## src/rtl/ext_pkg.sv

```systemverilog
// Shared definitions for the decode-stage immediate extender: op codes,
// occupancy states and width sanity checks.
package ext_pkg;

    localparam int unsigned OP_W = 4;

    localparam logic [OP_W-1:0] EXT_ZERO  = 4'd0;
    localparam logic [OP_W-1:0] EXT_SIGN  = 4'd1;
    localparam logic [OP_W-1:0] EXT_LUI   = 4'd2;
    localparam logic [OP_W-1:0] EXT_BR    = 4'd3;
    localparam logic [OP_W-1:0] EXT_JMP   = 4'd4;
    localparam logic [OP_W-1:0] EXT_SIGN2 = 4'd5;

    localparam int unsigned DEF_DATA_W = 32;
    localparam int unsigned DEF_IMM_W  = 16;
    localparam int unsigned DEF_J_W    = 26;

    // Buffer occupancy: main entry drives the outputs, skid absorbs one stall
    typedef enum logic [1:0] {
        ST_EMPTY = 2'd0,
        ST_ONE   = 2'd1,
        ST_TWO   = 2'd2
    } occ_state_t;

    // JMP needs room for the upper PC bits; LUI needs room for imm16 << IMM_W
    function automatic bit widths_ok(int unsigned data_w, int unsigned imm_w, int unsigned j_w);
        return (data_w >= j_w + 3) && (data_w >= 2 * imm_w);
    endfunction

endpackage

```

## src/rtl/d_ext_core.sv

```systemverilog
// Combinational op decode and arithmetic for the immediate extender.
// Optional error output guarded by D_EXT_STAGE_ERR_EN.
module d_ext_core
    import ext_pkg::*;
#(
    parameter int unsigned DATA_W = DEF_DATA_W,
    parameter int unsigned IMM_W  = DEF_IMM_W,
    parameter int unsigned J_W    = DEF_J_W
) (
    input  logic [IMM_W-1:0]  i_imm16,
    input  logic [J_W-1:0]    i_imm26,
    input  logic [OP_W-1:0]   i_ext_op,
    input  logic [DATA_W-1:0] i_pc,
`ifdef D_EXT_STAGE_ERR_EN
    output logic              o_err_c,
`endif
    output logic [DATA_W-1:0] o_res_c
);

    logic [DATA_W-1:0] w_sext;
    logic [DATA_W-1:0] w_pc4;

    assign w_sext = {{(DATA_W-IMM_W){i_imm16[IMM_W-1]}}, i_imm16};
    assign w_pc4  = i_pc + DATA_W'(4);

    // Select the extended immediate / target; undefined codes give zero
    always_comb begin
        o_res_c = '0;
        case (i_ext_op)
            EXT_ZERO:  o_res_c = DATA_W'(i_imm16);
            EXT_SIGN:  o_res_c = w_sext;
            EXT_LUI:   o_res_c = DATA_W'(i_imm16) << IMM_W;
            EXT_BR:    o_res_c = w_pc4 + (w_sext << 2);
            EXT_JMP:   o_res_c = {w_pc4[DATA_W-1:J_W+2], i_imm26, 2'b00};
            EXT_SIGN2: o_res_c = w_sext << 2;
            default:   o_res_c = '0;
        endcase
    end

`ifdef D_EXT_STAGE_ERR_EN
    assign o_err_c = (i_ext_op > EXT_SIGN2);
`endif

endmodule

```

## src/rtl/d_ext_stage.sv

```systemverilog
// Registered valid/ready immediate-extend stage with a two-entry skid buffer.
// Define D_EXT_STAGE_ERR_EN to add the ext_err output and its storage.
module d_ext_stage
    import ext_pkg::*;
#(
    parameter int unsigned DATA_W = DEF_DATA_W,
    parameter int unsigned IMM_W  = DEF_IMM_W,
    parameter int unsigned J_W    = DEF_J_W
) (
    input  logic              clk,
    input  logic              reset_n,
    input  logic              flush,
    input  logic              in_valid,
    output logic              in_ready,
    input  logic [IMM_W-1:0]  imm16,
    input  logic [J_W-1:0]    imm26,
    input  logic [OP_W-1:0]   ext_op,
    input  logic [DATA_W-1:0] pc,
    output logic              out_valid,
    input  logic              out_ready,
`ifdef D_EXT_STAGE_ERR_EN
    output logic              ext_err,
`endif
    output logic [DATA_W-1:0] ext_imm
);

    if (!widths_ok(DATA_W, IMM_W, J_W)) begin : g_bad_widths
        $error("d_ext_stage: DATA_W too small for IMM_W/J_W");
    end

`ifdef D_EXT_STAGE_ERR_EN
    localparam int unsigned ENT_W = DATA_W + 1;
`else
    localparam int unsigned ENT_W = DATA_W;
`endif

    occ_state_t        r_state;
    logic [ENT_W-1:0]  r_main;
    logic [ENT_W-1:0]  r_skid;
    logic              r_out_valid;
    logic              r_in_ready;

    logic [DATA_W-1:0] w_res;
    logic [ENT_W-1:0]  w_ent;
    logic              w_acc;
    logic              w_dlv;

`ifdef D_EXT_STAGE_ERR_EN
    logic              w_err;

    d_ext_core #(.DATA_W(DATA_W), .IMM_W(IMM_W), .J_W(J_W)) u_core (
        .i_imm16  (imm16),
        .i_imm26  (imm26),
        .i_ext_op (ext_op),
        .i_pc     (pc),
        .o_err_c  (w_err),
        .o_res_c  (w_res)
    );

    assign w_ent   = {w_err, w_res};
    assign ext_err = r_main[DATA_W];
`else
    d_ext_core #(.DATA_W(DATA_W), .IMM_W(IMM_W), .J_W(J_W)) u_core (
        .i_imm16  (imm16),
        .i_imm26  (imm26),
        .i_ext_op (ext_op),
        .i_pc     (pc),
        .o_res_c  (w_res)
    );

    assign w_ent = w_res;
`endif

    assign w_acc     = in_valid & r_in_ready;
    assign w_dlv     = r_out_valid & out_ready;
    assign in_ready  = r_in_ready;
    assign out_valid = r_out_valid;
    assign ext_imm   = r_main[DATA_W-1:0];

    // Occupancy FSM; in_ready/out_valid are registered copies of the next state
    always_ff @(posedge clk or negedge reset_n) begin
        if (!reset_n) begin
            r_state     <= ST_EMPTY;
            r_main      <= '0;
            r_skid      <= '0;
            r_out_valid <= 1'b0;
            r_in_ready  <= 1'b1;
        end else if (flush) begin
            r_state     <= ST_EMPTY;
            r_out_valid <= 1'b0;
            r_in_ready  <= 1'b1;
        end else begin
            case (r_state)
                ST_EMPTY: begin
                    if (w_acc) begin
                        r_main      <= w_ent;
                        r_state     <= ST_ONE;
                        r_out_valid <= 1'b1;
                    end
                end
                ST_ONE: begin
                    if (w_acc && !w_dlv) begin
                        r_skid     <= w_ent;
                        r_state    <= ST_TWO;
                        r_in_ready <= 1'b0;
                    end else if (w_acc && w_dlv) begin
                        r_main <= w_ent;
                    end else if (w_dlv) begin
                        r_state     <= ST_EMPTY;
                        r_out_valid <= 1'b0;
                    end
                end
                ST_TWO: begin
                    if (w_dlv) begin
                        r_main     <= r_skid;
                        r_state    <= ST_ONE;
                        r_in_ready <= 1'b1;
                    end
                end
                default: begin
                    r_state     <= ST_EMPTY;
                    r_out_valid <= 1'b0;
                    r_in_ready  <= 1'b1;
                end
            endcase
        end
    end

endmodule

```

## config.mk

```make
export PLATFORM = asap7
export DESIGN_NAME = d_ext_stage
export DESIGN_NICKNAME = d
export VERILOG_FILES = /design/src/rtl/ext_pkg.sv /design/src/rtl/d_ext_core.sv /design/src/rtl/d_ext_stage.sv
export SDC_FILE = /design/constraint.sdc
export NUM_CORES = 1
export LEC_CHECK = 0
export BUFFER_PORTS_ARGS = -buffer_cell BUFx2_ASAP7_75t_R
export CORE_ASPECT_RATIO = 1.1
export CORE_MARGIN = 1
export CORE_UTILIZATION = 60
export CORNER = TC
export CTS_CLUSTER_DIAMETER = 15
export DETAILED_ROUTE_END_ITERATION = 10
export PLACE_DENSITY = 0.84
export REMOVE_ABC_BUFFERS = 1
export SLEW_MARGIN = 20
export SYNTH_ARGS = -nofsm -noshare
export SYNTH_HDL_FRONTEND = slang
export SYNTH_SLANG_ARGS = --single-unit
```

## constraint.sdc

```tcl
# times in ps, capacitances in fF
create_clock -name clk -period 540 [get_ports clk]
set_input_delay 27 -clock clk [delete_from_list [all_inputs] [get_ports clk]]
set_output_delay 27 -clock clk [all_outputs]
set_load 2 [all_outputs]
```

======== Yosys cells after proc, flatten, opt, wreduce, memory -nomap -nowiden ========
Index checks and enable logic that the tools add are counted.
word-level totals
  register bits ........................... 68
  input bits .............................. 83
operators by class
  $add $sub $neg .......................... 2
  equal/unequal tests ..................... 21
  multiplexer cells ....................... 23
  bitwise logic cells ..................... 3
  reductions and logical operators ........ 11
operator list
  operator                                             count
  case mux 32 bit (6 select lines)                     1
  2-to-1 mux 32 bit                                    4
  case mux 32 bit (3 select lines)                     1
  adder 32 x 3 -> 32 bit, second input constant        1
  adder 32 bit                                         1
  != test 3 bit, second input constant                 6
  2-to-1 mux 2 bit                                     6
  != test 2 bit, second input constant                 6
  equality test 4 x 2 -> 1 bit, second input constant  2
  equality test 4 x 3 -> 1 bit, second input constant  2
  2-to-1 mux 1 bit                                     8
  != test 4 bit, second input constant                 2
  case mux 1 bit (3 select lines)                      2
  case mux 2 bit (3 select lines)                      1
  AND reduction 3 bit                                  2
  AND reduction 6 bit                                  1
  AND reduction 5 bit                                  1
  equality test 4 x 1 -> 1 bit, second input constant  1
  logical NOT 4 bit                                    1
  AND reduction 4 bit                                  1
  nonzero test 3 bit                                   1
  AND 1 bit                                            2
  equality test 2 x 1 -> 1 bit, second input constant  1
  equality test 2 bit, second input constant           1
  4 further kinds                                      5

======== Depth between registers and ports, before layout ========
Gate-level depths: netlist of run 1.
  depth after elaboration ................. 6
  gate-level depth with buffers ........... 16
  mapped depth without buffers ............ 15

======== Hierarchy ========
Synthesis of run 1 repeated with hierarchy kept, for this count alone.
unflattened totals
  cell total of the unflattened synthesis .. 840
  area total of the unflattened synthesis .. 107.936 sq um
by module, submodules not included
  module       times used  cells an instance  area an instance (sq um)  sequential area each (sq um)
  d_ext_core   1           528                59.516                    0.000
  d_ext_stage  1           312                48.420                    25.777

======== Worst setup path after synthesis of run 1 ========
Ideal clock, no wire load.
  path kind ............................... input -> register
  start ................................... input port pc[3]
  end ..................................... register r_main[25] (netlist: ext_imm[25])
  arrival ................................. 482.2 ps
  required time ........................... 512.4 ps
  setup slack ............................. 30.2 ps
  stages on the path ...................... 14
  path buffers ............................ 1
  cell sequence ........................... BUFx4f > XOR2x2 > FAx1 > INVx1 > FAx1 > OA211x2 > AOI221x1 > AND5x1 > OR5x2 > AO21x1 > AND3x1 > OR4x1 > AND4x1 > OAI22x1
on the way
  longest elaborated chain between the ends .. 6
ends and longest elaborated chain
  element                             RTL line            RTL
  start, declared                     d_ext_stage.sv:18   input logic [DATA_W-1:0] pc,
  adder 32 x 3 -> 32 bit *            d_ext_core.sv:24    assign w_pc4 = i_pc + DATA_W'(4);
  adder 32 bit *                      d_ext_core.sv:33    EXT_BR: o_res_c = w_pc4 + (w_sext << 2);
  case mux 32 bit (6 select lines) *  d_ext_core.sv:29    case (i_ext_op)
  2-to-1 mux 32 bit                   d_ext_stage.sv:106  end else if (w_acc && w_dlv) begin
  2-to-1 mux 32 bit                   d_ext_stage.sv:102  if (w_acc && !w_dlv) begin
  case mux 32 bit (3 select lines) *  d_ext_stage.sv:93   case (r_state)
  end signal, assigned                d_ext_stage.sv:96   r_main <= w_ent;
  end signal, assigned                d_ext_stage.sv:107  r_main <= w_ent;
  end signal, assigned                d_ext_stage.sv:115  r_main <= r_skid;
  end, declared                       d_ext_stage.sv:38   logic [ENT_W-1:0] r_main;
Every way passes the cells marked *; elsewhere a longest branch is shown, timed or not. The select of a mux whose other input is x is not followed.
A chain may end at the register's enable or synchronous reset.

======== Worst setup path in the final report of run 1 ========
  start ................................... input port pc[2]
  end ..................................... register r_skid[25]
on the way
  longest elaborated chain between the ends .. 3
ends and longest elaborated chain
  element                           RTL line            RTL
  adder 32 x 3 -> 32 bit            d_ext_core.sv:24
  adder 32 bit                      d_ext_core.sv:33
  case mux 32 bit (6 select lines)  d_ext_core.sv:29
  end signal, assigned              d_ext_stage.sv:103  r_skid <= w_ent;
  end, declared                     d_ext_stage.sv:39   logic [ENT_W-1:0] r_skid;
Every way passes these cells.

==> flow_summary.json, run 1 <==
{
  "hpwl_microns": 2035,
  "synth_top_area_share_pct": 22.64,
  "cts_sinks": 68,
  "dr.pass1.iters": 4,
  "arrival_ps": 515,
  "path_depth": 15,
  "grt_use_m2_pct": 27.99,
  "combPwrFrac_pct": 44.0,
  "fmaxAchievable_mhz": 2120,
  "p_switching_uw": 238.5,
  "p_int_uw": 431.9,
  "tritoncts": "done",
  "critPathMaxFanout": 5,
  "fin_skew_ps": 4.034,
  "async_flop_share_pct": 100.0,
  "drt-total-wl_microns": 2550,
  "final_net_count": 1137,
  "diodes": 0,
  "dr_total_vias": 9423,
  "synth-seq-area-share_pct": 22.64,
  "drive_above_1_share_pct": 38.51,
  "fin_crit_sh_pct": 87.37,
  "io_buffer_count": 116,
  "crit_chain": "BUFx2 > XOR2x2 > FAx1 > INVx1 > FAx1 > INVx1 > OA31x2 > AO21x1 > AND5x1 > OR5x2 > AO21x1 > AND3x1 > OR4x1 > NAND2x1 > OA31x2",
  "required_ps": 583,
  "areaGrowthSynthToFinish_pct": 10.73,
  "avgRoutedWirePerCell_microns": 2.193,
  "yosysUniqueCellTypes": 52,
  "yosys.area.top_type": "DFFASRHQNx1",
  "p_clk_share_pct": 17.6,
  "use_m3_pct": 26.38,
  "cp-endpoint": "r_skid[25]",
  "grt_pass1_wl_microns": 4036,
  "cts-root-buf": "BUFx4",
  "place_area_sq_um": 123.9,
  "clock_latency_ps": 62,
  "synth-seq-cells": 68,
  "max-slew-margin-rel_pct": 27.57,
  "status": "completed",
  "clkTransAtPathRegs_ps": 22,
  "hold_slack_ps": 8.124,
  "grt_usage_pct": 12.40,
  "slowest_stage": "OR5x2",
  "switching_share_pct": 35.57,
  "final_cell_area_sq_um": 126.1,
  "die_w_microns": 15.13,
  "place_inst": 1144,
  "viasPerCell": 8.102,
  "seqPwrFrac_pct": 38.4,
  "wl_m4_microns": 299,
  "tightest_slew_ps": 231.8,
  "h-tree-depth": 3,
  "place.gp.congestion": 0.6290,
  "min_path_type": "in2reg",
  "crit_start": "pc[2]",
  "path_class": "in2reg",
  "core_sq_um": 187.0,
  "total_leakage_power_nw": 90.83,
  "reg2reg_setup_slack_ps": 171,
  "use_m4_pct": 2.085,
  "avgSynthCellArea_sq_um": 0.1262,
  "start_util_pct": 60.88,
  "grt_overflow_total": 0,
  "grt_max_degree": 51,
  "synth_area_leaders": "DFFASRHQNx1 (23%), XNOR2x2 (7.0%), NAND2x1 (6.1%)",
  "crit_path_end_kind": "register",
  "cpPeakStageDelay_ps": 65,
  "maxCapViolCount": 0,
  "start_kind": "primary input",
  "postCtsSetupBuffers": 0,
  "hold_viol_final": 0,
  "cts_buffers": 9,
  "antenna_left": 0,
  "rows": 53,
  "rsz0062_at_grt": "false",
  "busiest_layer": "M2",
  "regToRegStartpoint": "in_ready",
  "reg2regPathDepth": 8,
  "clockBufferDepth": 2,
  "setup_tns_ps": 0,
  "setup_viol": 0,
  "wl_m2_microns": 844,
  "p_per_area_nw_per_um2": 5318,
  "die_area_sq_um": 248.9,
  "yosysWarnings": 1,
  "synth_cells": 902,
  "m3_length_microns": 1291,
  "grt_pass1_vias": 8412,
  "critPathBufInv": 3,
  "finalCriticalPeriod_ps": 471.8,
  "cp_top_family": "simple AND/OR/NAND/NOR gates",
  "ios": 117,
  "fp.dieH_microns": 16.45,
  "r2r-end": "ext_imm[16]",
  "syn_area_sq_um": 113.9,
  "irDropWorstVdd_mv": 1.909,
  "synth-main-ff-cell": "DFFASRHQNx1",
  "drt-initial-drc-count": 338,
  "drc": 0,
  "drv_slew": 0,
  "final_cells": 1163
}
==> synthesized netlist by cell type, types with 7 or more instances <==
master,instances
OR2x2,15
MAJx2,7
AND3x1,46
AOI221x1,8
DFFASRHQNx1,68
AND2x2,49
OAI21x1,11
INVx1,81
OR4x1,8
AO222x2,7
AO221x1,18
AO21x1,70
AND5x1,9
NAND3x1,11
OA211x2,36
XNOR2x2,50
OR3x1,30
NOR2x1,22
NAND2x1,80
AND4x2,9
BUFx4f,7
AOI21x1,44
BUFx2,35
AO32x1,13
OA21x2,47
AND4x1,32
BUFx6f,11
BUFx3,7
==> layout by cell type, fill, tap and decap left out, types with 4 or more instances in the layout <==
master / count
BUFx2: 119
INVx1: 81
NAND2x1: 80
AO21x1: 70
DFFASRHQNx1: 68
TIEHIx1: 68
XNOR2x2: 50
AND2x2: 49
OA21x2: 47
AND3x1: 46
AOI21x1: 44
OA211x2: 36
AND4x1: 32
OR3x1: 30
NOR2x1: 22
AO221x1: 18
OR2x2: 15
BUFx3: 14
AO32x1: 13
NAND3x1: 11
OAI21x1: 11
AND4x2: 9
AND5x1: 9
BUFx4: 9
AOI221x1: 8
OR4x1: 8
MAJx2: 7
AO222x2: 7
XOR2x2: 6
AO31x2: 6
AOI22x1: 6
OA31x2: 6
AO22x1: 6
NOR3x1: 5
AND5x2: 4
AO211x2: 4
OAI22x1: 4
==> how the worst min path moves through the flow <==
| stage | startpoint | endpoint | slack (ps) | depth (start not counted) |
|---|---|---|---|---|
| after floorplan | reset_n | in_ready | 0.3 | 0 |
| after global placement | flush | r_state[0] | 53 | 2 |
| after detailed placement | flush | r_state[0] | 53 | 2 |
| after CTS | out_ready | r_state[1] | 8 | 3 |
| after global routing | out_ready | r_state[1] | 6 | 3 |
| final | imm26[10] | r_skid[12] | 8 | 4 |
==> worst register-to-register path: cells and delay by family (launching register included) <==
kind | cells | stage delay [ps]
compound gates | 4 | 166
buf+inv | 2 | 78
simple gates | 2 | 49
flops | 1 | 57
==> per-stage QoR <==
stage	power, mW	worst slack [ps]	util (%)
3_3_place_gp	0.5499	10.46	66.23
3_5_place_dp	0.5545	5.513	66.23
6_report	0.6704	68.22	67.42
5_1_grt	0.6912	57.72	67.42
2_1_floorplan	0.4793	50.72	-
4_1_cts	0.6680	71.73	67.42
==> sequential cells by signal, indices dropped and copies added, names as in the netlist <==
signal,count
out_valid,1
r_skid,32
r_state,2
ext_imm,32
in_ready,1
==> metal layers <==
metal | up-vias | part of all wire [%]
M7 | - | 0
M6 | 0 | 0
M5 | 2 | 4.5
M4 | 101 | 12
M3 | 715 | 51
M2 | 5099 | 33
M1 | 3506 | -
==> cell families after synthesis <==
group,after synthesis,share of synthesized area [%]
AOI/OAI and AO/OA,294,31.30
other,1,0.03842
DFF,68,22.64
xor gates and xnor gates,59,8.349
and+or+nand+nor,328,28.34
adders and majority gates,9,1.165
buffers and inverters,143,8.170
==> timing repair <==
item                                    in CTS  in global routing
endpoints found under the hold margin        3                  0
gates resized for setup                      0                  0
endpoints found under the setup margin       0                  0
hold buffers                                 3                  0
==> power groups by stage <==
stage	clock network, mW	registers, mW	logic [mW]
2_1_floorplan	0	0.255	0.224
3_3_place_gp	0	0.260	0.290
3_5_place_dp	0	0.261	0.293
4_1_cts	0.116	0.257	0.294
5_1_grt	0.121	0.261	0.309
6_report	0.118	0.258	0.295
==> layout make-up <==
type                            count  area, sq um
Timing Repair Buffer              133        9.900
Inverter                           82        3.601
Multi-Input combinational cell    690        78.73
Sequential cell                    68        25.78
Tie cell                           68        2.974
Clock inverter                      2       0.1458
Clock buffer                       14        1.852
Fill cell                        1069        60.93
Tap cell                          106        3.091
(Power assumes the default switching activity.)
==> inputs of run 2 (changes only) <==
==> constraint.sdc (replaced) <==
# times in ps, capacitances in fF
create_clock -name clk -period 541 [get_ports clk]
set_input_delay 27.05 -clock clk [delete_from_list [all_inputs] [get_ports clk]]
set_output_delay 27.05 -clock clk [all_outputs]
set_load 2 [all_outputs]
==> run 2 against run 1 <==
Against the previous run:
- sequential cell count unchanged
- power down 0.85%
- worst setup slack better by 2.8 ps
- critical path depth unchanged
- routed wire length down 0.51%
- critical path type unchanged
- largest cell class unchanged
==> flow_summary.json, run 2 (same netlist as run 1, synthesis figures left out) <==
{
  "status": "completed",
  "core_sq_um": 187.0,
  "hold_slack_ps": 5.937,
  "final_net_count": 1137,
  "rsz0062_at_grt": "false",
  "dr.pass1.iters": 4,
  "critPathMostFrequentCell": "AO21x1",
  "cts_sinks": 68,
  "crit_path_end_kind": "register",
  "setup_viol": 0,
  "required_ps": 584,
  "die_area_sq_um": 248.9,
  "p_per_area_nw_per_um2": 5276,
  "max-slew-margin-rel_pct": 26.35,
  "grt_usage_pct": 12.21,
  "cts-root-buf": "BUFx4",
  "reg2reg_setup_slack_ps": 170,
  "clkTransAtPathRegs_ps": 22,
  "avgRoutedWirePerCell_microns": 2.181,
  "viasPerCell": 8.003,
  "drc": 0,
  "antenna_left": 0,
  "tritoncts": "done",
  "crit_chain": "BUFx2 > XOR2x2 > FAx1 > INVx1 > FAx1 > INVx1 > AO21x1 > AO21x1 > AND5x1 > OR5x2 > AO21x1 > AND3x1 > OR4x1 > NAND2x1 > OA31x2",
  "total_leakage_power_nw": 90.73,
  "num-fill-cells": 1055,
  "start_kind": "primary input",
  "seqCellArea_sq_um": 25.78,
  "start_util_pct": 60.88,
  "io_buffer_count": 116,
  "grt_pass1_wl_microns": 3967,
  "tightest_slew_ps": 235.7,
  "fp.dieH_microns": 16.45,
  "drive_above_1_share_pct": 38.51,
  "cts_buffers": 9,
  "h-tree-depth": 3,
  "multi_input_area_sq_um": 78.73,
  "grt_pass1_vias": 8246,
  "irDropWorstVdd_mv": 1.746,
  "path_class": "in2reg",
  "hold_viol_final": 0,
  "rows": 53,
  "cpPeakStageDelay_ps": 66,
  "regToRegStartpoint": "out_valid",
  "drt-initial-drc-count": 234,
  "areaGrowthSynthToFinish_pct": 10.67,
  "min_path_type": "in2async",
  "finalCriticalPeriod_ps": 470.0,
  "die_w_microns": 15.13,
  "fin_skew_ps": 3.707,
  "critPathMaxFanout": 5,
  "setup_tns_ps": 0,
  "clockBufferDepth": 2,
  "slowest_stage": "OR5x2",
  "maxCapViolCount": 0,
  "reg2regPathDepth": 6,
  "dr_total_vias": 9307,
  "final_common_cell": "BUFx2",
  "drv_slew": 0,
  "drt-total-wl_microns": 2537,
  "place.gp.congestion": 0.6308,
  "grt_max_degree": 51,
  "diodes": 0,
  "grt_overflow_total": 0,
  "fmaxAchievable_mhz": 2128,
  "postCtsSetupBuffers": 0,
  "arrival_ps": 513,
  "fin_crit_sh_pct": 86.88,
  "ios": 117,
  "hpwl_microns": 2037,
  "r2r-end": "r_skid[31]",
  "mostFrequentLayoutCells": "BUFx2 (120), INVx1 (81), NAND2x1 (80)",
  "clock_latency_ps": 62
}
-- run 2: cell types whose count changed in the layout (fill, tap and decap cells not counted) --
| cell | change |
|---|---|
| BUFx8 | -2 |
| BUFx2 | +1 |
| BUFx10 | +1 |
-- run 2: worst max-delay path by stage --
| stage | startpoint | endpoint |
|---|---|---|
| finish | pc[2] | r_skid[25] |
| global route | pc[2] | r_skid[25] |
| CTS | pc[2] | r_skid[25] |
| detailed placement | pc[2] | r_skid[25] |
| global placement | pc[2] | r_skid[25] |
| floorplan | pc[2] | r_skid[25] |
-- run 2: what timing repair did --
item                      in CTS  in global routing
gates resized for setup        0                  0
hold buffers                   3                  0
hold endpoints to repair       9                  0
-- run 2: layout make-up --
class	count	share of cell area (%)
clock buffers	14	1.412
clock inverters	2	0.1157
inverters	82	2.858
multi-input cells	690	62.49
flip-flops and latches	68	20.46
well taps	106	2.453
tie cells	68	2.361
repair buffers	133	7.857
-- run 2: critical path: cells and delay by family --
| kind | cells | cell delay [ps] |
|---|---|---|
| xor gates and xnor gates | 1 | 31 |
| adders and majority gates | 2 | 75 |
| and+or+nand+nor | 5 | 179 |
| AOI/OAI and AO/OA | 4 | 129 |
| buffers and inverters | 3 | 69 |
-- run 2: report_power, final --
part	leakage, nW	internal, mW	switching [mW]
sequential	11.9	0.218	0.0395
combinational	76.4	0.149	0.146
clock	2.46	0.0622	0.0511
total	90.7	0.428	0.236
-- run 2: through the flow --
step                      setup WS (ps)  utilization (%)  area [sq um]  std cells  total power [mW]
final                             70.99            67.38         126.0       1163            0.6647
after global routing              58.58            67.38         126.0       1163            0.6857
after CTS                         73.87            67.38         126.0       1163            0.6643
after detailed placement          6.938            66.23         123.9       1144            0.5535
after global placement            11.39            66.23         123.9       1144            0.5489
after floorplan                   51.67                -         111.1        908            0.4785
-- run 2: layer usage --
layer / GRT usage (%) / routed length [microns]
M2: 27.20 / 824
M3: 25.58 / 1277
M4: 2.037 / 306
M5: 4.643 / 129
M6: 0 / 0
M7: 0 / 0
==> inputs of run 3 (changes only) <==
--- a/config.mk
+++ b/config.mk
@@ -8,11 +8,11 @@
 export BUFFER_PORTS_ARGS = -buffer_cell BUFx2_ASAP7_75t_R
 export CORE_ASPECT_RATIO = 1.1
 export CORE_MARGIN = 1
-export CORE_UTILIZATION = 60
+export CORE_UTILIZATION = 54
 export CORNER = TC
 export CTS_CLUSTER_DIAMETER = 15
 export DETAILED_ROUTE_END_ITERATION = 10
-export PLACE_DENSITY = 0.84
+export PLACE_DENSITY = 0.8
 export REMOVE_ABC_BUFFERS = 1
 export SLEW_MARGIN = 20
 export SYNTH_ARGS = -nofsm -noshare
==> constraint.sdc (replaced) <==
# times in ps, capacitances in fF
create_clock -name clk -period 410 [get_ports clk]
set_input_delay 20.5 -clock clk [delete_from_list [all_inputs] [get_ports clk]]
set_output_delay 20.5 -clock clk [all_outputs]
set_load 2 [all_outputs]
==> run 3 against run 2 <==
Against the previous run:
- the flow now finishes with violations (negative setup slack)
- global-route usage decreased by 0.14 points
- sequential share of layout area down 2.2 points
- via count rose by 5.3%
- clock power is 24% higher
- register-to-register slack got worse by 110 ps
- sequential cell count did not move
==> flow_summary.json, run 3 (same netlist as run 1, synthesis figures left out) <==
{
  "dr_total_vias": 9800,
  "p_per_area_nw_per_um2": 6453,
  "setup_viol": 7,
  "cts-root-buf": "BUFx4",
  "reg2reg_setup_slack_ps": 58,
  "antenna_left": 0,
  "maxCapViolCount": 0,
  "grt_pass1_vias": 9181,
  "crit_start": "pc[2]",
  "hold_slack_ps": 1.371,
  "final_util_pct": 67.77,
  "reg2regPathDepth": 8,
  "r2r-end": "r_skid[13]",
  "dpl_worst_slack_ps": -104.5,
  "status": "finished, violations left",
  "h-tree-depth": 3,
  "core_sq_um": 208.2,
  "clkTransAtPathRegs_ps": 22,
  "setup_ws_ps": -9.908,
  "irDropWorstVdd_mv": 2.132,
  "crit_path_end_kind": "register",
  "fmaxAchievable_mhz": 2381,
  "drt-initial-drc-count": 397,
  "arrival_ps": 477,
  "critPathMaxFanout": 6,
  "cts_sinks": 68,
  "finalCriticalPeriod_ps": 419.9,
  "path_class": "in2reg",
  "start_kind": "primary input",
  "critPathMostFrequentCell": "OA21x2",
  "total_leakage_power_nw": 113.5,
  "clock_latency_ps": 62,
  "io_buffer_count": 116,
  "hold_viol_final": 0,
  "setup_tns_ps": -41.68,
  "grt_max_degree": 36,
  "viasPerCell": 7.380,
  "avgRoutedWirePerCell_microns": 2.049,
  "areaGrowthSynthToFinish_pct": 23.92,
  "fin_crit_sh_pct": 102.4,
  "hpwl_microns": 2259,
  "mostFrequentLayoutCells": "BUFx3 (154), BUFx2 (123), INVx1 (80)",
  "min_to": "r_skid[12]",
  "final_net_count": 1296,
  "die_w_microns": 15.84,
  "diodes": 0,
  "max-slew-margin-rel_pct": 52.67,
  "critPathBufInv": 4,
  "violations": "negative setup slack",
  "rows": 56,
  "crit_chain": "BUFx12f > BUFx6f > NAND2x2 > XNOR2x2 > FAx1 > INVx1 > OA31x2 > AO21x1 > AND5x1 > OR5x2 > AO21x2 > BUFx3 > AND4x1 > OA21x2 > OR3x1 > OA21x2",
  "ios": 117,
  "hold_start": "imm26[10]",
  "grt_overflow_total": 0,
  "final_common_cell": "BUFx3",
  "regToRegStartpoint": "in_ready",
  "dr.pass1.iters": 4,
  "hold_depth": 4,
  "slowest_stage": "OR5x2",
  "fp.dieH_microns": 17.23,
  "start_util_pct": 54.68,
  "cp_top_family": "simple AND/OR/NAND/NOR gates",
  "drive_above_1_share_pct": 46.88,
  "cts_buffers": 9,
  "drt-total-wl_microns": 2721,
  "clockBufferDepth": 2,
  "die_area_sq_um": 273.0,
  "grt_pass1_wl_microns": 4338,
  "min_path_type": "in2reg",
  "drc": 0,
  "num-fill-cells": 1130,
  "rsz0062_at_grt": "true",
  "required_ps": 467,
  "grt_usage_pct": 12.07,
  "place.gp.congestion": 0.5896,
  "tightest_slew_ps": 151.5,
  "fin_skew_ps": 3.942,
  "tritoncts": "done",
  "drv_slew": 0,
  "cpPeakStageDelay_ps": 61
}
[run 3: metrics by stage]
| step | power (mW) | area (sq um) | std cells |
|---|---|---|---|
| 6_report | 0.9105 | 141.1 | 1328 |
| 5_1_grt | 0.9401 | 141.1 | 1328 |
| 4_1_cts | 0.9080 | 140.8 | 1325 |
| 3_5_place_dp | 0.7692 | 137.9 | 1300 |
| 3_3_place_gp | 0.7617 | 137.9 | 1300 |
| 2_1_floorplan | 0.6313 | 111.1 | 908 |
[run 3: area by class of cell]
| class | count | area [sq um] | area share [%] |
|---|---|---|---|
| clock buffer | 13 | 1.545 | 1.095 |
| clock inverter | 3 | 0.2187 | 0.1550 |
| inverter | 82 | 3.616 | 2.563 |
| multi-input combinational | 690 | 78.88 | 55.91 |
| sequential | 68 | 25.78 | 18.27 |
| tap | 112 | 3.266 | 2.315 |
| tie | 68 | 2.974 | 2.108 |
| timing repair buffer | 292 | 24.82 | 17.59 |
[run 3: timing repair]
action | CTS | global route
setup endpoints to repair | 20 | 18
hold endpoints to repair | 27 | 2
pin swaps | 14 | 14
gates resized for setup | 12 | 2
hold buffers | 6 | 2
setup buffers | 3 | 1
[run 3: where the power goes]
| group | total [mW] | internal [mW] | leakage [nW] | switching (mW) |
|---|---|---|---|---|
| Clock | 0.140 | 0.0710 | 2.16 | 0.0688 |
| Sequential | 0.339 | 0.287 | 11.9 | 0.0520 |
| Combinational | 0.432 | 0.229 | 99.5 | 0.203 |
| Total | 0.911 | 0.587 | 114 | 0.323 |
[run 3: how the worst max path moves through the flow]
stage / endpoint / slack [ps] / cells after the start
4_1_cts: r_skid[25] / -5 / 15
3_5_place_dp: r_skid[25] / -105 / 14
2_1_floorplan: r_skid[25] / -73 / 13
5_1_grt: r_skid[29] / -16 / 16
3_3_place_gp: r_skid[25] / -97 / 14
6_report: ext_imm[29] / -10 / 16
[run 3: layer usage]
layer	up-vias	routed length, microns	share of wire, %	global-route usage [%]
M1	3822	-	-	-
M2	5283	892	33	26.69
M3	603	1450	53	26.45
M4	90	277	10	1.724
M5	2	101	3.7	3.494
M6	0	0	0	0
M7	-	0	0	0
[run 3: tightest hold or removal path, delay by kind of cell]
kind            cells  cell delay, ps
compound gates      3              42
buf+inv             1              17
